**config.mk**
```make
export PLATFORM = ihp-sg13g2
export DESIGN_NAME = ram_fifo_ctrl
export DESIGN_NICKNAME = d
export VERILOG_FILES = /design/src/rtl/ram_fifo_ctrl.sv
export SDC_FILE = /design/constraint.sdc
export NUM_CORES = 1
export LEC_CHECK = 0
export BUFFER_PORTS_ARGS = -buffer_cell sg13g2_buf_4
export CAP_MARGIN = 20
export CORE_UTILIZATION = 49
export DETAILED_ROUTE_END_ITERATION = 12
export HOLD_SLACK_MARGIN = 0.05
export PLACE_DENSITY = 0.78
export SLEW_MARGIN = 20
export SYNTH_ARGS = -nofsm -noshare
export SYNTH_HDL_FRONTEND = slang
export SYNTH_SLANG_ARGS = --single-unit
```
**constraint.sdc**
```tcl
create_clock -name clk -period 1.4 [get_ports clk]
set_input_delay 0.14 -clock clk [delete_from_list [all_inputs] [get_ports clk]]
set_output_delay 0.14 -clock clk [all_outputs]
set_load 0.01 [all_outputs]
```
**src/rtl/ram_fifo_ctrl.sv**
```systemverilog
// ram_fifo_ctrl: valid/ready FIFO controller over a single-port 1024x10 ram
//   clk, reset        rising-edge clock, synchronous active-high reset
//   in_valid/in_ready/in_data      push side
//   out_valid/out_ready/out_data   pop side, out_data is a register
//   level, full, empty             occupancy (level counts words not yet issued)
//   ram_we/ram_address/ram_wdata/ram_rdata  ram port
//   almost_full, AFULL_LEVEL       present only when RAM_FIFO_AFULL_EN is defined
module ram_fifo_ctrl #(
    parameter int DATA_W = 10,
    parameter int ADDR_W = 10
`ifdef RAM_FIFO_AFULL_EN
    , parameter int AFULL_LEVEL = 1000
`endif
) (
    input  logic              clk,
    input  logic              reset,
    input  logic              in_valid,
    output logic              in_ready,
    input  logic [DATA_W-1:0] in_data,
    output logic              out_valid,
    input  logic              out_ready,
    output logic [DATA_W-1:0] out_data,
    output logic [ADDR_W:0]   level,
    output logic              full,
    output logic              empty,
`ifdef RAM_FIFO_AFULL_EN
    output logic              almost_full,
`endif
    output logic              ram_we,
    output logic [ADDR_W-1:0] ram_address,
    output logic [DATA_W-1:0] ram_wdata,
    input  logic [DATA_W-1:0] ram_rdata
);
    localparam logic [ADDR_W:0] DEPTH = {1'b1, {ADDR_W{1'b0}}};
    logic [ADDR_W-1:0] wr_ptr;
    logic [ADDR_W-1:0] rd_ptr;
    logic              rd_pend;
    logic              issue;
    logic              push;
    logic [ADDR_W:0]   level_nxt;
    // A read-issue wins the ram port; pushes only use idle cycles.
    assign issue       = (level != '0) && !rd_pend && (!out_valid || out_ready);
    assign full        = level == DEPTH;
    assign empty       = level == '0 && !rd_pend && !out_valid;
    assign in_ready    = !full && !issue;
    assign push        = in_valid && in_ready;
    assign ram_we      = push;
    // Non-write cycles always present rd_ptr so the ram latches the next read slot.
    assign ram_address = push ? wr_ptr : rd_ptr;
    assign ram_wdata   = in_data;
    assign level_nxt   = push ? level + 1'b1 : issue ? level - 1'b1 : level;
    always_ff @(posedge clk) begin
        if (reset) begin
            wr_ptr    <= '0;
            rd_ptr    <= '0;
            level     <= '0;
            rd_pend   <= 1'b0;
            out_valid <= 1'b0;
            out_data  <= '0;
        end else begin
            level   <= level_nxt;
            rd_pend <= issue;
            if (push)
                wr_ptr <= wr_ptr + 1'b1;
            if (issue)
                rd_ptr <= rd_ptr + 1'b1;
            // Issue needs a free or popping output register, so a capture never meets a held word.
            if (rd_pend) begin
                out_data  <= ram_rdata;
                out_valid <= 1'b1;
            end else if (out_valid && out_ready) begin
                out_valid <= 1'b0;
            end
        end
    end
`ifdef RAM_FIFO_AFULL_EN
    // Built from the next level so the flag tracks level without a cycle of lag.
    always_ff @(posedge clk) begin
        if (reset)
            almost_full <= 1'b0;
        else
            almost_full <= level_nxt >= (ADDR_W+1)'(AFULL_LEVEL);
    end
`endif
endmodule
```
==> results.sh, run 1 <==
export IMPL_nFillCells=465
export IMPL_clock_root_buffer="buf_4"
export IMPL_critPathSlowestCell="dfrbpq_1"
export IMPL_r2r_start="level[2]"
export IMPL_cpMostUsedCell="buf_4"
export IMPL_layout_nets=444
export IMPL_vias_per_cell=5.423
export IMPL_start_kind="flip-flop"
export IMPL_drt_first_pass_iters=4
export IMPL_hp_class="in2reg"
export IMPL_switching_share_pct=28.69
export IMPL_postCtsHoldBufs=0
export IMPL_crit_path_end="ram_address[9]"
export IMPL_internal_power_mw=3.313
export IMPL_fin_crit_sh_pct=113.4
export IMPL_diodes=0
export IMPL_syn_to_final_growth_pct=31.01
export IMPL_place_inst=403
export IMPL_tightestPinTransition_ns=0.1936
export IMPL_clk_latency_ns=0.23
export IMPL_wl_metal2_um=5269
export IMPL_fin_util_pct=66.68
export IMPL_die_area_um2=17640
export IMPL_critPathLaunch="level[2]"
export IMPL_critPathKind="reg2out"
export IMPL_r2r_setup_slack_ns=-0.06
export IMPL_grt_max_degree=9
export IMPL_crit_required_ns=1.26
export IMPL_stdcell_count=423
export IMPL_total_leakage_power_nw=230.5
export IMPL_final_common_cell="buf_4"
export IMPL_dpl_worst_slack_ns=-0.02739
export IMPL_wl_metal3_um=3736
export IMPL_hold_slack_ns=0.08687
export IMPL_max_freq_mhz=629.6
export IMPL_violations="setup timing"
export IMPL_relSlewSlack_pct=92.28
export IMPL_drv_fanout=0
export IMPL_synth_area_um2=4687
export IMPL_antenna_found_initial=0
export IMPL_cts_tree="built"
export IMPL_io_pins=70
export IMPL_hold_viol_final=0
export IMPL_setup_viol=18
export IMPL_ys_ff_latch=43
export IMPL_drc=0
export IMPL_core_area_um2=9208
export IMPL_cts_max_path_buffers=2
export IMPL_die_h_um=132.8
export IMPL_drtAntennaViolNets=0
export IMPL_r2r_cells=9
export IMPL_cp_end_kind="output pin"
export IMPL_syn_avg_cell_area_um2=15.83
export IMPL_routed_wirelength_um=9260
export IMPL_combPwrFrac_pct=43.7
export IMPL_vias=2294
export IMPL_p_total_mw=4.646
export IMPL_clk_pin_slew_ns=0.05
export IMPL_gp_congestion=0.4656
export IMPL_yosys_warnings=1
export IMPL_postSynthCellCount=296
export IMPL_rsz0062_at_grt="yes"
export IMPL_io_buffer_count=49
export IMPL_cp_cell_sequence="nor4_2, nand4_1, a221oi_1, buf_4, buf_8, mux2_1, buf_4"
export IMPL_crit_arrival_ns=1.45
export IMPL_fin_tns_setup_ns=-2.133
export IMPL_worstHoldStart="ram_rdata[9]"
export IMPL_place_hpwl_um=7326
export IMPL_fin_crit_ns=1.588
export IMPL_gr_total_overflow=0
export IMPL_ys_types=31
export IMPL_cts_buffers=9
export IMPL_wl_metal4_um=253
export IMPL_outcome="finished, violations left"
export IMPL_dpl_cell_area_um2=5810
export IMPL_drive_above_1_share_pct=17.97
export IMPL_cpPeakStageDelay_ns=0.19
export IMPL_p_seq_share_pct=44.9
export IMPL_drv_slew=0
export IMPL_drt_iter0_markers=134
export IMPL_h_tree_depth=3
export IMPL_final_area_um2=6140
export IMPL_p_per_area_nw_per_um2=756.7
export IMPL_drv_cap=0
export IMPL_grt_pass1_vias=2313
export IMPL_clock_skew_ns=0.006983
export IMPL_worstPathMaxFanout=7
export IMPL_die_w_um=132.8
export IMPL_layout_common_cells="59 x buf_4, 43 x tiehi, 41 x dfrbpq_1, 37 x buf_1, 34 x nor2_1"
export IMPL_cts_sinks=43
export IMPL_ys_seq_area_share_pct=44.95
export IMPL_timing_rr_end="level[1]"
export IMPL_taps=0
export IMPL_wire_per_inst_um=21.89
export IMPL_grt_util_all_layers_pct=7.374
export IMPL_p_switching_mw=1.333
export IMPL_initial_core_util_pct=50.90
export IMPL_num_rows=25
export IMPL_peakVddDrop_uv=6914
export IMPL_power_frac_clock_pct=11.5
export IMPL_grt_pass1_wl_um=14640
export IMPL_layout_setup_ws_ns=-0.1882
## flip-flops by register name, summed over array words and instances (netlist names)
signal     cells
rd_ptr        10
level         11
rd_pend        1
out_valid      1
out_data      10
wr_ptr        10
## synthesized netlist by cell type
cell type	count	area share, %
nand3b_1	1	0.27
nor2b_1	14	2.7
nand4_1	8	1.9
xnor2_1	4	1.2
buf_4	2	0.62
nor4_1	4	0.93
a21oi_1	18	3.5
inv_1	12	1.4
nor2_1	34	5.3
a22oi_1	7	1.6
and4_1	3	0.93
tiehi	1	0.15
buf_2	1	0.19
or2_1	1	0.19
nor4_2	2	0.93
mux2_1	23	8.9
dfrbpq_1	43	45
buf_8	3	1.5
xor2_1	6	1.9
nor3_1	6	1.2
nand2_1	27	4.2
or4_1	1	0.31
or3_1	7	1.9
nand3_1	12	2.3
buf_1	21	3.3
a221oi_1	2	0.62
nand2b_1	2	0.39
and3_1	7	1.9
a21o_1	4	1.1
o21ai_1	7	1.4
and2_1	13	2.5
## timing repair
item	CTS	global route
endpoints found under the hold margin	0	0
resized for setup	9	6
endpoints found under the setup margin	15	31
setup buffers	5	2
pin swaps	4	7
## critical path: cells and delay by family, from the launching register on
kind | cells | cell delay, ns
buffers and inverters | 3 | 0.34
AND/OR/NAND/NOR | 2 | 0.33
flip-flops | 1 | 0.19
AO/OA/AOI/OAI | 1 | 0.19
multiplexers | 1 | 0.16
## worst min-delay path by stage
| stage | depth (start not counted) | end | slack (ns) |
|---|---|---|---|
| 3_3_place_gp | 0 | ram_wdata[1] | 0.28 |
| 2_1_floorplan | 2 | out_data[6] | 0.25 |
| 4_1_cts | 3 | out_data[8] | 0.07 |
| 6_report | 3 | out_data[9] | 0.09 |
| 5_1_grt | 3 | out_data[6] | 0.06 |
| 3_5_place_dp | 0 | ram_wdata[1] | 0.28 |
## power by group through the flow
stage / Sequential, mW / Combinational (mW) / Clock [mW]
final: 2.08 / 2.03 / 0.533
after global routing: 2.11 / 2.20 / 0.606
after CTS: 2.09 / 1.95 / 0.553
after detailed placement: 2.11 / 1.81 / 0
after global placement: 2.10 / 1.78 / 0
after floorplan: 2.14 / 1.14 / 0
## area by class of cell
cell class	count	area (um2)	share of cell area [%]
tie	43	312.1	5.083
clock inverter	5	27.22	0.4433
inverter	12	65.32	1.064
multi-input combinational	213	2255	36.73
timing repair buffer	98	1239	20.18
sequential	43	2110	34.37
clock buffer	9	130.6	2.128
## cells by family (layout without fill, tap and decap cells)
| family | after synthesis | in the layout | share of synthesized area [%] |
|---|---|---|---|
| AOI/OAI and AO/OA | 38 | 38 | 8.164 |
| buffers and inverters | 39 | 124 | 6.969 |
| DFF | 43 | 43 | 44.95 |
| xor gates and xnor gates | 10 | 10 | 3.097 |
| and+or+nand+nor | 142 | 142 | 27.76 |
| muxes | 23 | 23 | 8.905 |
| other | 1 | 43 | 0.1549 |
## routing by layer
layer	track usage (%)	share of wire, %	vias to the layer above
Metal5	0	0	-
Metal4	0.1335	2.7	0
Metal3	10.74	40	39
Metal2	19.75	57	1003
Metal1	-	-	1252
(Power assumes the default switching activity.)
==> inputs of run 2 (changes only) <==
--- a/config.mk
+++ b/config.mk
@@ -7,10 +7,11 @@
 export LEC_CHECK = 0
 export BUFFER_PORTS_ARGS = -buffer_cell sg13g2_buf_4
 export CAP_MARGIN = 20
+export CORE_ASPECT_RATIO = 0.5
 export CORE_UTILIZATION = 49
 export DETAILED_ROUTE_END_ITERATION = 12
 export HOLD_SLACK_MARGIN = 0.05
-export PLACE_DENSITY = 0.78
+export PLACE_DENSITY = 0.9
 export SLEW_MARGIN = 20
 export SYNTH_ARGS = -nofsm -noshare
 export SYNTH_HDL_FRONTEND = slang
==> run 2 against run 1 <==
Effect of this change: the flow still finishes with violations (setup timing); die area increased by 2.4%; via count increased by 7.5%; sequential share of layout area decreased by 0.071 points; clock skew about the same; global-route usage decreased by 0.24 points; non-clock buffer count increased by 1; total power increased by 0.78%.
==> results.sh, run 2 (same netlist as run 1, synthesis figures left out) <==
export IMPL_cts_tree="built"
export IMPL_violations="setup timing"
export IMPL_hold_viol_final=0
export IMPL_layout_common_cells="58 x buf_4, 43 x tiehi, 41 x dfrbpq_1, 34 x nor2_1, 34 x buf_1"
export IMPL_regMostFlops="level"
export IMPL_taps=0
export IMPL_gp_congestion=0.5349
export IMPL_final_common_cell="buf_4"
export IMPL_wire_per_inst_um=22.96
export IMPL_cp_end_kind="output pin"
export IMPL_io_buffer_count=49
export IMPL_timing_rr_end="level[2]"
export IMPL_gr_total_overflow=0
export IMPL_total_leakage_power_nw=216.9
export IMPL_antenna_found_initial=0
export IMPL_grt_pass1_wl_um=15030
export IMPL_r2r_start="level[5]"
export IMPL_die_area_um2=18050
export IMPL_timing_critical_path_buf_inv=3
export IMPL_clk_latency_ns=0.23
export IMPL_p_per_area_nw_per_um2=761.1
export IMPL_clock_skew_ns=0.007183
export IMPL_min_to="out_data[5]"
export IMPL_cpPeakStageDelay_ns=0.22
export IMPL_hp_class="in2reg"
export IMPL_fin_util_pct=69.50
export IMPL_relSlewSlack_pct=91.97
export IMPL_cts_sinks=43
export IMPL_start_kind="flip-flop"
export IMPL_fin_crit_sh_pct=121.0
export IMPL_drt_first_pass_iters=4
export IMPL_postCtsHoldBufs=0
export IMPL_drv_fanout=0
export IMPL_die_h_um=104.2
export IMPL_critPathSlowestCell="nor4_2"
export IMPL_layout_nets=445
export IMPL_outcome="finished, violations left"
export IMPL_syn_to_final_growth_pct=31.28
export IMPL_cts_max_path_buffers=2
export IMPL_hold_path_depth=3
export IMPL_cpLargestDelayFamily="simple AND/OR/NAND/NOR gates"
export IMPL_worstPathMaxFanout=5
export IMPL_critPathLaunch="level[5]"
export IMPL_dpl_worst_slack_ns=-0.08498
export IMPL_grt_max_degree=9
export IMPL_setup_viol=29
export IMPL_r2r_setup_slack_ns=-0.26
export IMPL_crit_arrival_ns=1.55
export IMPL_routed_wirelength_um=9736
export IMPL_rsz0062_at_grt="yes"
export IMPL_vias_per_cell=5.818
export IMPL_num_rows=17
export IMPL_diodes=0
export IMPL_largest_reg_flops=11
export IMPL_cpMostUsedCell="buf_4"
export IMPL_r2r_cells=12
export IMPL_worstHoldStart="ram_rdata[5]"
export IMPL_initial_core_util_pct=52.94
export IMPL_grt_pass1_vias=2378
export IMPL_drc=0
export IMPL_layout_setup_ws_ns=-0.2940
export IMPL_critPathKind="reg2out"
export IMPL_peakVddDrop_uv=20360
export IMPL_clock_root_buffer="buf_4"
export IMPL_crit_required_ns=1.26
export IMPL_drv_slew=0
export IMPL_drtAntennaViolNets=0
export IMPL_die_w_um=173.3
export IMPL_drt_iter0_markers=270
export IMPL_tightestPinTransition_ns=0.2013
export IMPL_cts_buffers=9
export IMPL_grt_util_all_layers_pct=7.132
export IMPL_cp_cell_sequence="nor4_2, nand4_1, a221oi_1, buf_4, buf_8, mux2_1, buf_4"
export IMPL_clk_pin_slew_ns=0.04
export IMPL_h_tree_depth=3
export IMPL_drive_above_1_share_pct=19.34
export IMPL_vias=2467
export IMPL_place_hpwl_um=7144
export IMPL_drv_cap=0
export IMPL_fin_crit_ns=1.694
export IMPL_max_freq_mhz=590.3
export IMPL_io_pins=70
export IMPL_core_area_um2=8852
-- run 2: final cells by class --
class,count,area (um2)
clock buffer,9,130.6
clock inverter,5,27.22
fill,389,2700
inverter,12,65.32
multi-input combinational,213,2259
sequential,43,2110
tie,43,312.1
timing repair buffer,99,1248
-- run 2: how the worst max path moves through the flow --
| stage | endpoint | slack (ns) | depth (start not counted) |
|---|---|---|---|
| floorplan | wr_ptr[5] | 0.006 | 8 |
| global placement | level[3] | 0.03 | 7 |
| detailed placement | wr_ptr[2] | -0.08 | 7 |
| CTS | ram_address[9] | -0.26 | 7 |
| global route | ram_address[9] | -0.40 | 7 |
| finish | ram_address[4] | -0.29 | 7 |
-- run 2: worst register-to-register path, delay by kind of cell, from the launching register on --
family	cells	stage delay, ns
compound gates	2	0.20
buf+inv	7	0.63
simple gates	2	0.34
flops	1	0.19
mux	1	0.19
-- run 2: timing repair --
item | 4_1_cts | 5_1_grt
setup buffers | 6 | 6
pin swaps | 8 | 8
resized for setup | 7 | 16
endpoints found under the setup margin | 25 | 36
-- run 2: per-layer routing --
| metal | share of wire [%] | wire (um) | vias up | GRT usage, % |
|---|---|---|---|---|
| Metal1 | - | - | 1256 | - |
| Metal2 | 55 | 5314 | 1085 | 19.74 |
| Metal3 | 39 | 3836 | 126 | 10.03 |
| Metal4 | 6.0 | 586 | 0 | 0.1556 |
| Metal5 | 0 | 0 | - | 0 |
-- run 2: per-stage QoR --
| stage | total power, mW | hold slack (ns) | std cells | instance area, um2 | TNS, ns |
|---|---|---|---|---|---|
| after detailed placement | 3.873 | 0.2800 | 401 | 5775 | -0.6273 |
| after global placement | 3.807 | 0.2800 | 401 | 5775 | 0 |
| final | 4.683 | 0.08779 | 424 | 6153 | -5.336 |
| after CTS | 4.487 | 0.07590 | 420 | 6011 | -3.805 |
| after global routing | 4.931 | 0.06268 | 424 | 6153 | -7.989 |
| after floorplan | 3.279 | 0.2458 | 338 | 5008 | 0 |
-- run 2: report_power, final --
group / switching (mW) / total, mW / internal [mW]
sequential: 0.119 / 2.09 / 1.97
combinational: 0.961 / 2.07 / 1.11
clock: 0.274 / 0.521 / 0.247
total: 1.35 / 4.68 / 3.33
==> inputs of run 3 (changes only) <==
--- a/config.mk
+++ b/config.mk
@@ -5,7 +5,7 @@
 export SDC_FILE = /design/constraint.sdc
 export NUM_CORES = 1
 export LEC_CHECK = 0
-export BUFFER_PORTS_ARGS = -buffer_cell sg13g2_buf_4
+export BUFFER_PORTS_ARGS = -buffer_cell sg13g2_buf_2
 export CAP_MARGIN = 20
 export CORE_ASPECT_RATIO = 0.5
 export CORE_UTILIZATION = 49
==> constraint.sdc (replaced) <==
create_clock -name clk -period 1.4 [get_ports clk]
set_input_delay 0.14 -clock clk [delete_from_list [all_inputs] [get_ports clk]]
set_output_delay 0.14 -clock clk [all_outputs]
set_load 0.02 [all_outputs]
==> run 3 against run 2 <==
Effect of this change: the flow still finishes with violations (setup timing); worst hold slack got worse by 0.0073 ns; final area decreased by 2.8%; utilization down 1.9 points; global-route usage rose by 0.22 points; critical path depth grew 2; register-to-register slack better by 0.02 ns; fmax down 5.0%; total power up 1.1%; critical path type unchanged; critical endpoint is now ram_address[8].
==> results.sh, run 3 (same netlist as run 1, synthesis figures left out) <==
export IMPL_syn_to_final_growth_pct=27.60
export IMPL_power_frac_clock_pct=11.2
export IMPL_metal3_usage_pct=9.710
export IMPL_grtUsagemetal2_pct=21.25
export IMPL_gr_usage_metal4_pct=0.1297
export IMPL_grt_pass1_wl_um=15340
export IMPL_total_leakage_power_nw=226.5
export IMPL_drt_first_pass_iters=5
export IMPL_rsz0062_at_grt="yes"
export IMPL_cp_end_kind="output pin"
export IMPL_grt_max_degree=9
export IMPL_critPathKind="reg2out"
export IMPL_vias_per_cell=5.972
export IMPL_io_pins=70
export IMPL_taps=0
export IMPL_largest_reg_flops=11
export IMPL_postCtsHoldBufs=0
export IMPL_layout_common_cells="43 x buf_2, 43 x tiehi, 39 x buf_1, 37 x dfrbpq_1, 34 x nor2_1"
export IMPL_hold_viol_final=0
export IMPL_drtAntennaViolNets=0
export IMPL_drv_slew=0
export IMPL_num_rows=17
export IMPL_stdcell_count=422
export IMPL_wire_per_inst_um=24.71
export IMPL_drv_fanout=0
export IMPL_drive_above_1_share_pct=19.67
export IMPL_fin_crit_sh_pct=127.4
export IMPL_switching_share_pct=31.02
export IMPL_r2r_start="level[2]"
export IMPL_core_area_um2=8852
export IMPL_gr_total_overflow=0
export IMPL_cts_tree="built"
export IMPL_clk_latency_ns=0.23
export IMPL_hp_class="in2reg"
export IMPL_r2r_setup_slack_ns=-0.24
export IMPL_p_switching_mw=1.468
export IMPL_crit_required_ns=1.26
export IMPL_outcome="finished, violations left"
export IMPL_worstPathMaxFanout=6
export IMPL_setup_viol=31
export IMPL_relSlewSlack_pct=90.83
export IMPL_die_w_um=173.3
export IMPL_p_seq_share_pct=44.3
export IMPL_clk_pin_slew_ns=0.05
export IMPL_crit_arrival_ns=1.64
export IMPL_place_hpwl_um=7485
export IMPL_regMostFlops="level"
export IMPL_peakVddDrop_uv=16500
export IMPL_drt_iter0_markers=224
export IMPL_drc=0
export IMPL_vias=2520
export IMPL_busiest_layer="Metal2"
export IMPL_h_tree_depth=3
export IMPL_die_area_um2=18050
export IMPL_p_per_area_nw_per_um2=791.4
export IMPL_io_buffer_count=49
export IMPL_max_freq_mhz=560.9
export IMPL_routed_wirelength_um=10430
export IMPL_layout_nets=443
export IMPL_fin_crit_ns=1.783
export IMPL_grt_util_all_layers_pct=7.352
export IMPL_fin_util_pct=67.55
export IMPL_worstHoldStart="ram_rdata[5]"
export IMPL_critPathLaunch="level[2]"
export IMPL_layout_setup_ws_ns=-0.3829
export IMPL_initial_core_util_pct=52.94
export IMPL_diodes=0
export IMPL_clock_root_buffer="buf_4"
export IMPL_violations="setup timing"
export IMPL_combPwrFrac_pct=44.5
export IMPL_cts_sinks=43
export IMPL_place_inst=403
export IMPL_gp_congestion=0.5474
export IMPL_antenna_found_initial=0
export IMPL_cts_buffers=9
export IMPL_drv_cap=0
export IMPL_cts_max_path_buffers=2
export IMPL_die_h_um=104.2
export IMPL_internal_power_mw=3.265
export IMPL_start_kind="flip-flop"
export IMPL_clock_skew_ns=0.008169
export IMPL_grt_pass1_vias=2375
export IMPL_nFillCells=387
export IMPL_tightestPinTransition_ns=0.2300
[run 3: cell count changes in the layout (fill, tap and decap cells not counted), sizes merged]
| cell | delta |
|---|---|
| buf | -2 |
[run 3: power groups by stage]
stage | clock network, mW | registers (mW) | logic [mW]
6_report | 0.531 | 2.09 | 2.11
5_1_grt | 0.599 | 2.11 | 2.27
4_1_cts | 0.546 | 2.09 | 1.83
3_5_place_dp | 0 | 2.11 | 1.80
3_3_place_gp | 0 | 2.10 | 1.73
2_1_floorplan | 0 | 2.20 | 1.18
[run 3: worst max-delay path, stage by stage, from the launching register on]
cell	delay [ns]
dfrbpq_2	0.19
nor4_2	0.20
nand4_1	0.23
a221oi_1	0.23
buf_2	0.16
buf_8	0.10
buf_16	0.07
nand2_2	0.05
o21ai_1	0.05
buf_2	0.13
[run 3: timing repair]
item / in CTS / in global routing
cloned: 0 / 0
pin swaps: 4 / 8
setup endpoints to repair: 25 / 33
hold endpoints to repair: 0 / 0
gates resized for setup: 8 / 14
setup buffers: 24 / 6
[run 3: final cells by class]
type	instances	area, um2	area share, %
multi-input cells	213	2266	37.89
flip-flops and latches	43	2117	35.41
repair buffers	97	1061	17.75
tie cells	43	312.1	5.218
clock buffers	9	130.6	2.184
inverters	12	65.32	1.092
clock inverters	5	27.22	0.4551
[run 3: worst paths after layout]
check | endpoint | cells past startpoint
min reg2reg | out_data[1] | 2
min | out_data[5] | 3
max | ram_address[8] | 9
max reg2reg | wr_ptr[2] | 9
[run 3: routing by layer]
metal	wire length (um)	vias up
Metal2	5573	1105
Metal1	-	1249
Metal4	784	2
Metal5	13	-
Metal3	4055	164
[run 3: per-stage QoR]
stage	setup TNS, ns	instance area, um2	power (mW)	hold WS, ns	setup WS (ns)
after CTS	-2.572	5821	4.470	0.07373	-0.2548
after detailed placement	-0.3702	5572	3.911	0.2801	-0.07129
after global routing	-9.321	5980	4.980	0.06338	-0.4966
after global placement	0	5572	3.831	0.2801	0.01602
after floorplan	0	5026	3.376	0.2458	0.001766
final	-6.228	5980	4.733	0.08044	-0.3829
